### config.mk
export PLATFORM = ihp-sg13g2
export DESIGN_NAME = shift_right_seq
export DESIGN_NICKNAME = d
export VERILOG_FILES = /design/src/rtl/shift_pkg.sv /design/src/rtl/shift_right_1.sv /design/src/rtl/shift_right_seq.sv
export SDC_FILE = /design/constraint.sdc
export NUM_CORES = 1
export LEC_CHECK = 0
export ABC_AREA = 1
export BUFFER_PORTS_ARGS = -buffer_cell sg13g2_buf_2
export CAP_MARGIN = 0
export CORE_MARGIN = 20
export CORE_UTILIZATION = 35
export CTS_BUF_LIST = sg13g2_buf_16
export DETAILED_ROUTE_END_ITERATION = 8
export GPL_ROUTABILITY_DRIVEN = 0
export PLACE_DENSITY = 0.71
export SLEW_MARGIN = 20
export SYNTH_ARGS = -nofsm -noshare
export SYNTH_HDL_FRONTEND = slang
export SYNTH_SLANG_ARGS = --single-unit
export TNS_END_PERCENT = 50
### constraint.sdc
create_clock -name clk -period 2.9 [get_ports clk]
set_input_delay 0.145 -clock clk [delete_from_list [all_inputs] [get_ports clk]]
set_output_delay 0.145 -clock clk [all_outputs]
set_load 0.005 [all_outputs]
### src/rtl/shift_pkg.sv
// rtl/shift_pkg.sv - shared widths and FSM state encodings for the shift stages
package shift_pkg;

    localparam int DEFAULT_WIDTH = 32;
    localparam int DEFAULT_SHW   = 5;

    localparam logic [1:0] IDLE_ENC  = 2'b00;
    localparam logic [1:0] SHIFT_ENC = 2'b01;
    localparam logic [1:0] DONE_ENC  = 2'b10;

    typedef enum logic [1:0] {
        ST_IDLE  = IDLE_ENC,
        ST_SHIFT = SHIFT_ENC,
        ST_DONE  = DONE_ENC
    } state_e;

endpackage

### src/rtl/shift_right_1.sv
// rtl/shift_right_1.sv - combinational 1-bit right-shift mux stage
module shift_right_1 #(
    parameter int WIDTH = shift_pkg::DEFAULT_WIDTH
) (
    input  logic [WIDTH-1:0] input_a,
    input  logic             fill,
    input  logic             S,
    output logic [WIDTH-1:0] shift_result
);

    genvar i;
    generate
        for (i = 0; i < WIDTH; i++) begin : g_bit
            logic hi;
            if (i == WIDTH - 1) begin : g_msb
                assign hi = fill;
            end else begin : g_low
                assign hi = input_a[i+1];
            end
            // AND-OR mux per bit, matching the left-shift stage
            assign shift_result[i] = (S & hi) | (~S & input_a[i]);
        end
    endgenerate

endmodule

### src/rtl/shift_right_seq.sv
// rtl/shift_right_seq.sv - iterative right shifter, one bit per clock, start/done handshake
module shift_right_seq
    import shift_pkg::*;
#(
    parameter int WIDTH = DEFAULT_WIDTH,
    parameter int SHW   = DEFAULT_SHW
) (
    input  logic             clk,
    input  logic             reset,
    input  logic             start,
    input  logic [WIDTH-1:0] input_a,
    input  logic [SHW-1:0]   shamt,
    input  logic             arith,
    output logic             busy,
    output logic             done,
    output logic [WIDTH-1:0] shift_result
);

    localparam logic [SHW-1:0] COUNT_ONE = {{(SHW-1){1'b0}}, 1'b1};

    state_e           state_q, state_d;
    logic [WIDTH-1:0] data_q, data_d;
    logic [SHW-1:0]   count_q, count_d;
    logic             fill_q, fill_d;
    logic [WIDTH-1:0] stage_out;
    logic             stage_en;

    assign stage_en = (state_q == ST_SHIFT);

    shift_right_1 #(.WIDTH(WIDTH)) u_stage (
        .input_a      (data_q),
        .fill         (fill_q),
        .S            (stage_en),
        .shift_result (stage_out)
    );

    always_comb begin
        state_d = ST_IDLE;
        data_d  = stage_out;
        count_d = count_q;
        fill_d  = fill_q;
        case (state_q)
            ST_IDLE, ST_DONE: begin
                if (start) begin
                    data_d  = input_a;
                    count_d = shamt;
                    fill_d  = arith & input_a[WIDTH-1];
                    state_d = (shamt == '0) ? ST_DONE : ST_SHIFT;
                end else begin
                    state_d = ST_IDLE;
                end
            end
            ST_SHIFT: begin
                count_d = count_q - COUNT_ONE;
                state_d = (count_q == COUNT_ONE) ? ST_DONE : ST_SHIFT;
            end
            default: state_d = ST_IDLE;
        endcase
    end

    always_ff @(posedge clk or posedge reset) begin
        if (reset) begin
            state_q <= ST_IDLE;
            data_q  <= '0;
            count_q <= '0;
            fill_q  <= 1'b0;
        end else begin
            state_q <= state_d;
            data_q  <= data_d;
            count_q <= count_d;
            fill_q  <= fill_d;
        end
    end

    assign busy         = (state_q == ST_SHIFT);
    assign done         = (state_q == ST_DONE);
    assign shift_result = data_q;

endmodule

* Yosys cells after proc, flatten, opt, wreduce, memory -nomap -nowiden *
Index checks and enable logic that the tools add are counted.

cells by class
  $add $sub $neg = 1
  $mul = 0
  div/mod/pow operators = 0
  magnitude comparators = 0
  equality and inequality tests = 4
  shift-type cells = 0
  muxes and demuxes = 8
  bitwise operators = 98
  reductions and logical operators = 6

operators by type and width
  kind                                                                   count
  1-bit AND                                                              65
  32-bit 2-to-1 mux                                                      2
  1-bit OR                                                               32
  5-bit case mux with 2 select lines                                     1
  2-bit 2-to-1 mux                                                       3
  5-bit by 1-bit equality test with 1-bit output, second input constant  1
  5-bit logical NOT                                                      1
  5-bit 2-to-1 mux                                                       1
  5-bit by 1-bit subtractor with 5-bit output, second input constant     1
  2-bit case mux with 2 select lines                                     1
  2-bit AND reduction                                                    2
  2-bit by 1-bit equality test with 1-bit output, second input constant  1
  2-bit equality test, second input constant                             1
  2-bit logical NOT                                                      1
  2-bit != test, second input constant                                   1
  2-bit nonzero test                                                     1
  2-bit OR reduction                                                     1
  1-bit NOT                                                              1

storage, ports and cells
  register bits = 40
  bits in latches = 0
  RAM bits = 0
  memory bits (read-only) = 0
  bits of input ports = 41
  output and inout port bits = 34
  logic and storage cells = 121
  memories = 0

* Depth between registers and ports, before layout *
Gate-level depths: netlist of run 1.

  depth in word-level cells = 6
  depth in mapped cells = 7
  mapped depth without buffers = 6

* Hierarchy *
Synthesis of run 1 repeated with hierarchy kept, for this count alone.

unflattened totals
  cells, all modules = 240
  area, all modules = 4378.1 um2

by module, submodules not included
  module           instances  cells an instance  area an instance (um2)  seq. area each (um2)
  shift_right_seq  1          136                3176.9                  1959.6
  shift_right_1    1          104                1201.1                  0.0

* Worst setup path after synthesis of run 1 *
Ideal clock, no wire load.

  path type = register -> register
  start = register state_q[0]
  end = register count_q[1]
  library setup time = 119 ps
  arrival time = 637 ps
  data required time = 2781 ps
  slack = 2144 ps
  cell stages (with the launch flop) = 6
  buffers on the path = 1
  clock period less this slack = 756 ps
  cell sequence = dfrbpq_1 > inv_2 > nor2_2 > buf_8 > nand3b_1 > nand3_1

on the way
  elaborated cells on any way between the ends = 8
  classes of those cells = 3 x eq/ne; 1 x mux; 4 x reduce/logical

RTL lines
  element                                           line                   RTL
  from (decl)                                       shift_right_seq.sv:21  state_e state_q, state_d;
  from (signal assigned)                            shift_right_seq.sv:68  state_q <= state_d;
  2-bit by 1-bit equality test with 1-bit output *  --
  named net busy                                    shift_right_seq.sv:14  output logic busy,
  2-bit nonzero test (no line)                      --
  2-bit AND reduction (no line)                     --
  to (signal assigned)                              shift_right_seq.sv:70  count_q <= count_d;
  to (decl)                                         shift_right_seq.sv:23  logic [SHW-1:0] count_q, count_d;

Mark *: on every way through the listed nets, which the timed path passes. The rest lies on a longest branch.
A chain may end at the register's enable or synchronous reset.

* Worst setup path after layout of run 1 *
  start = register state_q[0]
  end = register data_q[11] (netlist: shift_result[11])

on the way
  word-level cells in the longest chain between the ends = 6
  elaborated cells on any way between the ends = 10
  classes of those cells = 2 x eq/ne; 2 x mux; 4 x bitwise; 2 x reduce/logical

RTL lines
  element                                         line                   RTL
  2-bit by 1-bit equality test with 1-bit output  shift_right_seq.sv:28  assign stage_en = (state_q == ST_SHIFT);
  1-bit NOT                                       shift_right_1.sv:21    assign shift_result[i] = (S & hi) | (~S & input_a[i]);
  1-bit AND                                       shift_right_1.sv:21
  1-bit OR                                        shift_right_1.sv:21
  32-bit 2-to-1 mux                               shift_right_seq.sv:44  if (start) begin
  32-bit 2-to-1 mux *                             shift_right_seq.sv:42  case (state_q)
  to (signal assigned)                            shift_right_seq.sv:69  data_q <= data_d;
  to (decl)                                       shift_right_seq.sv:22  logic [WIDTH-1:0] data_q, data_d;

Every way passes the cells marked *; elsewhere a longest branch is shown, timed or not.

==> results.py, run 1 <==
metrics = {
    "status": {
        "status": "complete, no violations",
    },
    "route": {
        "vias_per_cell": 5.84,
        "routed_wl_um": 7770,
        "antenna_left": 0,
        "routedWlPerCell_um": 27.9,
        "first_pass_iters": 4,
        "num_vias": 1624,
        "drtIter0Drc": 69,
        "drc_errors": 0,
    },
    "sta": {
        "fin_worst_skew_ps": 1.05,
        "final_hold_viol_count": 0,
        "finalCritPeriodShare_pct": 42.6,
        "setup_violations": 0,
        "slew_headroom_pct": 90.3,
        "fmax_mhz": 810,
        "rsz0062_at_grt": "false",
        "fanout_violations": 0,
        "layout_min_cycle_time_ps": 1240,
        "slew_viol_final": 0,
        "fin_tns_setup_ps": 0,
        "tightest_slew_ps": 243,
    },
    "synth": {
        "synth_cell_types": 20,
        "synth-compound-area-share_pct": 22.9,
        "syn_inst": 185,
        "syn_area_um2": 3290,
        "synth-seq-cells": 40,
        "avgSynthCellArea_um2": 17.8,
        "synthesis.nets": 226,
        "yosys_warnings": 1,
        "yosys-mux-area-fraction_pct": 0,
        "synth_comb_area_leader": "compound AO/OA/AOI/OAI gates",
        "synth-xor-area-share_pct": 0.442,
        "yosys.area_share.simple_pct": 7.35,
        "yosysSeqAreaShare_pct": 59.7,
    },
    "cells_and_area": {
        "utilization_pct": 49.9,
        "diodes": 0,
        "drive_gt1_share_pct": 32.7,
        "fillCellCount": 501,
        "synthToLayoutAreaGrowth_pct": 32.9,
        "fin_nets": 321,
    },
    "worst_setup_path": {
        "max_stage_delay_ps": 190,
        "arrival_ps": 1260,
        "cp_top_family": "buffers and inverters",
        "r2r-end": "shift_result[11]",
        "path_common_cell": "buf_1",
        "cp-end-kind": "register",
        "path_cells": "inv_2 > nand2_2 > inv_2 > buf_1 > buf_1 > buf_1 > a22oi_1 > o21ai_1",
        "crit_buf_inv": 5,
        "cp-start-kind": "register",
        "ff2ff_path_depth": 8,
        "critPathMaxFanout": 8,
        "crit_type": "reg2reg",
        "r2r_start": "state_q[0]",
        "cp_slowest_cell": "dfrbpq_1",
        "critPathRequiredTime_ps": 2920,
        "reg2reg_slack_ps": 1660,
    },
    "floorplan": {
        "die_h_um": 137,
        "dieArea_um2": 18700,
        "start_util_pct": 37.5,
        "die_w_um": 137,
        "rows": 24,
        "ios": 75,
        "tapCellCount": 0,
        "fp.coreArea_um2": 8750,
    },
    "cts": {
        "cts_sinks": 40,
        "clock_path_buffers": 2,
        "cts_setup_buffers": 0,
        "numCtsBuffers": 9,
        "cts-hold-fix-buffers": 0,
        "path_clk_slew_ps": 20,
        "ctsResizeCount": 0,
        "cts_tree": "built",
        "h-tree-depth": 3,
        "clk_latency_ps": 160,
        "clockRootBuffer": "buf_16",
    },
    "grt": {
        "grt_first_pass_wirelength_um": 12000,
        "grtUsageTotal_pct": 5.84,
        "grt_pass1_vias": 1706,
        "grt_start_max_net_pins": 9,
        "gr-total-overflow": 0,
        "antenna_found_initial": 0,
    },
    "power_and_ir_drop": {
        "p_per_area_nw_per_um2": 584,
        "vdd_ir_drop_max_uv": 5850,
        "leakage_nw": 307,
        "finalPower_w": 0.00255,
    },
    "job": {
        "drv_cap": 0,
    },
    "placed_design": {
        "hpwl_um": 6400,
        "io_buffers": 74,
    },
    "min_path": {
        "whs_path_depth": 3,
        "worstHoldPathType": "in2reg",
        "min_to": "fill_q",
        "min_from": "arith",
    },
}
[per-layer routing]
metal | track usage, % | routed length (um) | share of wire, %
Metal5 | 0 | 0 | 0
Metal4 | 0 | 95 | 1.2
Metal3 | 9.08 | 3430 | 44
Metal2 | 15.0 | 4240 | 55
[power breakdown]
| part | internal [W] | switching (W) |
|---|---|---|
| Clock | 0.000450 | 0.000170 |
| Sequential | 0.00113 | 0.000118 |
| Combinational | 0.000297 | 0.000384 |
| Total | 0.00188 | 0.000671 |
[logic make-up (layout without fill, tap and decap cells)]
kind of cell / count (synthesis) / count (layout)
compound gates: 76 / 76
xor+xnor: 1 / 1
buf+inv: 40 / 133
flops: 40 / 40
simple gates: 28 / 28
[synthesized netlist by cell type]
cell	number	area, um^2
and2_1	1	9.07
nand3_1	3	27.2
o21ai_1	37	336
buf_4	2	29.0
a22oi_1	35	380
nor2_1	5	36.3
a21oi_1	4	36.3
nand2_2	3	32.7
buf_8	3	70.8
xnor2_1	1	14.5
nand3b_1	2	25.4
nand2_1	10	72.6
nor3_1	3	27.2
nor2_2	1	10.9
inv_1	26	142
inv_4	1	10.9
buf_1	1	7.26
buf_2	4	36.3
dfrbpq_1	40	1960
inv_2	3	21.8
[cell type report]
cell class,count,area [um^2],area share (%)
clock buffer,9,408,9.35
multi-input combinational,105,1010,23.1
timing repair buffer,94,816,18.7
sequential,40,1960,44.9
inverter,30,174,3.99
[worst register-to-register path, stage delays in order (launching register included)]
cell and delay [ps]:
dfrbpq_1 190, inv_2 50, nand2_2 80, inv_2 70, buf_1 160, buf_1 190, buf_1 190, a22oi_1 120
o21ai_1 50
[through the flow]
step / hold slack, ps / worst slack (ps) / instances / area (um^2)
floorplan: 248 / 1850 / 185 / 3290
global placement: 292 / 1720 / 269 / 3960
detailed placement: 295 / 1670 / 269 / 3960
CTS: 151 / 1670 / 278 / 4370
global route: 151 / 1530 / 278 / 4370
finish: 161 / 1660 / 278 / 4370
[worst max-delay path by stage]
stage	startpoint	end	slack, ps	depth (start not counted)
2_1_floorplan	reset	count_q[0]	1850	1
4_1_cts	state_q[0]	shift_result[11]	1670	8
5_1_grt	state_q[0]	shift_result[14]	1530	8
6_report	state_q[0]	shift_result[11]	1660	8
3_3_place_gp	state_q[0]	shift_result[17]	1720	8
3_5_place_dp	state_q[0]	shift_result[11]	1670	8
[state kept, by name (all words and copies together) (netlist names)]
name,cells
count_q,5
state_q,2
fill_q,1
shift_result,32
[cells in the final DEF, fill, tap and decap left out, drive strengths merged]
cell    count
a21oi       4
a22oi      35
and2        1
buf       103
dfrbpq     40
inv        30
nand2      13
nand3       3
nand3b      2
nor2        6
nor3        3
o21ai      37
xnor2       1
No activity file was read; power rests on OpenSTA's default activity.
==> run 2: changes to the inputs <==
- ABC_AREA: 1 -> 0
- PLACE_DENSITY: 0.71 -> 0.73
- clock period: 2.9 -> 1.1 ns (I/O delays scaled with it)
==> results.py, run 2 <==
metrics = {
    "worst_setup_path": {
        "arrival_ps": 960,
        "cp_slowest_cell": "dfrbpq_1",
        "cp-start-kind": "register",
        "path_common_cell": "buf_1",
        "reg2reg_slack_ps": 120,
        "crit_type": "reg2out",
        "cp-end-kind": "primary output",
        "critPathRequiredTime_ps": 1040,
        "max_stage_delay_ps": 170,
        "path_cells": "nand2b_2 > inv_4 > buf_1 > buf_1 > buf_2",
        "critPathMaxFanout": 8,
    },
    "cts": {
        "numCtsBuffers": 9,
        "cts_tree": "built",
        "clk_latency_ps": 160,
        "path_clk_slew_ps": 20,
        "ctsResizeCount": 0,
        "cts-hold-fix-buffers": 0,
        "clockRootBuffer": "buf_16",
        "clock_path_buffers": 2,
        "cts_sinks": 40,
        "h-tree-depth": 3,
        "cts_setup_buffers": 0,
    },
    "sta": {
        "slew_headroom_pct": 90.6,
        "fmax_mhz": 989,
        "layout_min_cycle_time_ps": 1010,
        "final_hold_viol_count": 0,
        "fin_ws_ps": 88.9,
        "tightest_slew_ps": 236,
        "finalCritPeriodShare_pct": 91.9,
        "setup_violations": 0,
        "rsz0062_at_grt": "false",
        "slew_viol_final": 0,
        "fanout_violations": 0,
        "fin_tns_setup_ps": 0,
        "fin_worst_skew_ps": 5.95,
    },
    "cells_and_area": {
        "fin_nets": 325,
        "final_common_cell": "buf_2",
        "diodes": 0,
        "final_cell_mix": "81 x buf_2, 65 x nand2_1, 40 x dfrbpq_1",
        "multi_input_area_um2": 1120,
        "utilization_pct": 50.8,
        "fillCellCount": 536,
        "largest_register_ffs": 32,
        "drive_gt1_share_pct": 34.4,
        "seqCellArea_um2": 1960,
        "design_area_um2": 4450,
        "synthToLayoutAreaGrowth_pct": 35.1,
    },
    "min_path": {
        "worstHoldPathType": "in2reg",
    },
    "power_and_ir_drop": {
        "vdd_ir_drop_max_uv": 29400,
        "p_seq_share_pct": 48.7,
        "pwr-share-clk_pct": 24.2,
        "leakage_nw": 296,
        "internal-power_w": 0.00507,
        "power_frac_comb_pct": 27.1,
        "power.share.switching_pct": 25.6,
        "p_per_area_nw_per_um2": 1530,
        "p_sw_w": 0.00174,
    },
    "grt": {
        "use_metal3_pct": 8.94,
        "grt_first_pass_wirelength_um": 11900,
        "grt_util_metal2_pct": 14.6,
        "gr-total-overflow": 0,
        "grt_pass1_vias": 1742,
        "grtUsageTotal_pct": 5.72,
        "grtUsagemetal4_pct": 0,
        "grt.busiest_layer": "Metal2",
        "grt_start_max_net_pins": 9,
        "antenna_found_initial": 0,
    },
    "placed_design": {
        "hpwl_um": 5990,
        "dpl-instance-area_um2": 4040,
        "post-place-ws_ps": 151,
        "io_buffers": 74,
    },
    "route": {
        "routed_wl_um": 7540,
        "metal4WireLength_um": 44,
        "num_vias": 1613,
        "first_pass_iters": 4,
        "wl_metal3_um": 3220,
        "routedWlPerCell_um": 26.7,
        "wl_metal2_um": 4270,
        "vias_per_cell": 5.72,
        "antenna_left": 0,
        "drtIter0Drc": 103,
        "drc_errors": 0,
    },
    "synth": {
        "ys_top_cells_by_count": "65 x nand2_1, 40 x dfrbpq_1, 36 x a22oi_1",
        "synthesis.nets": 228,
        "synthTopCellsByArea": "dfrbpq_1 59%, nand2_1 14%, a22oi_1 12%",
        "post-synth-top-area-cell": "dfrbpq_1",
        "syn_inst": 187,
        "synth_flop_cell": "dfrbpq_1",
        "post-synth-top-count-cell": "nand2_1",
        "avgSynthCellArea_um2": 17.6,
        "yosys_warnings": 1,
        "synth_cell_types": 20,
        "synth-seq-cells": 40,
        "synth_top_area_share_pct": 59.5,
        "yosysSeqAreaShare_pct": 59.5,
        "syn_area_um2": 3290,
    },
    "floorplan": {
        "tapCellCount": 0,
        "dieArea_um2": 18800,
        "ios": 75,
        "die_w_um": 137,
        "die_h_um": 137,
        "fp.coreArea_um2": 8750,
        "start_util_pct": 37.6,
        "rows": 24,
    },
    "job": {
        "drv_cap": 0,
    },
    "status": {
        "status": "complete, no violations",
    },
}
## run 2: kinds of logic (layout without fill, tap and decap cells)
family	Yosys count	in the layout	share of synthesized area, %
compound gates	44	44	14.2
buf+inv	20	115	6.56
flops	40	40	59.5
simple gates	83	83	19.7
## run 2: per-stage QoR
step	total power [W]	cells	hold WS (ps)
2_1_floorplan	0.00439	187	154
3_3_place_gp	0.00515	273	226
3_5_place_dp	0.00521	273	227
4_1_cts	0.00687	282	54.4
5_1_grt	0.00719	282	65.0
6_report	0.00681	282	64.7
## run 2: power groups by stage
stage          combinational [W]  sequential [W]  clock (W)
6_report                 0.00185         0.00332    0.00165
5_1_grt                  0.00208         0.00340    0.00171
4_1_cts                  0.00188         0.00333    0.00166
3_5_place_dp             0.00187         0.00334          0
3_3_place_gp             0.00181         0.00333          0
2_1_floorplan            0.00112         0.00327          0
## run 2: layout make-up
cell class,count,area share [%]
flip-flops and latches,40,44.0
inverters,8,1.10
multi-input cells,127,25.2
clock buffers,9,9.17
repair buffers,98,20.5
## run 2: metal layers
metal	share of wire [%]	vias up
Metal2	57	723
Metal5	0	-
Metal4	0.58	0
Metal1	-	872
Metal3	43	18
## run 2: final timing paths
check                           cells past startpoint               end             from
worst max-delay path                                5              busy       state_q[1]
worst min-delay path                                3            fill_q            arith
worst max register to register                      5        count_q[3]       state_q[0]
worst min register to register                      2   shift_result[0]  shift_result[0]
max in group asynchronous                           3  shift_result[12]            reset
min in group asynchronous                           2  shift_result[20]            reset
## run 2: critical path, delay by kind of cell (launching register included)
kind	cells	cell delay [ps]
buf+inv	4	470
flops	1	170
simple gates	1	160
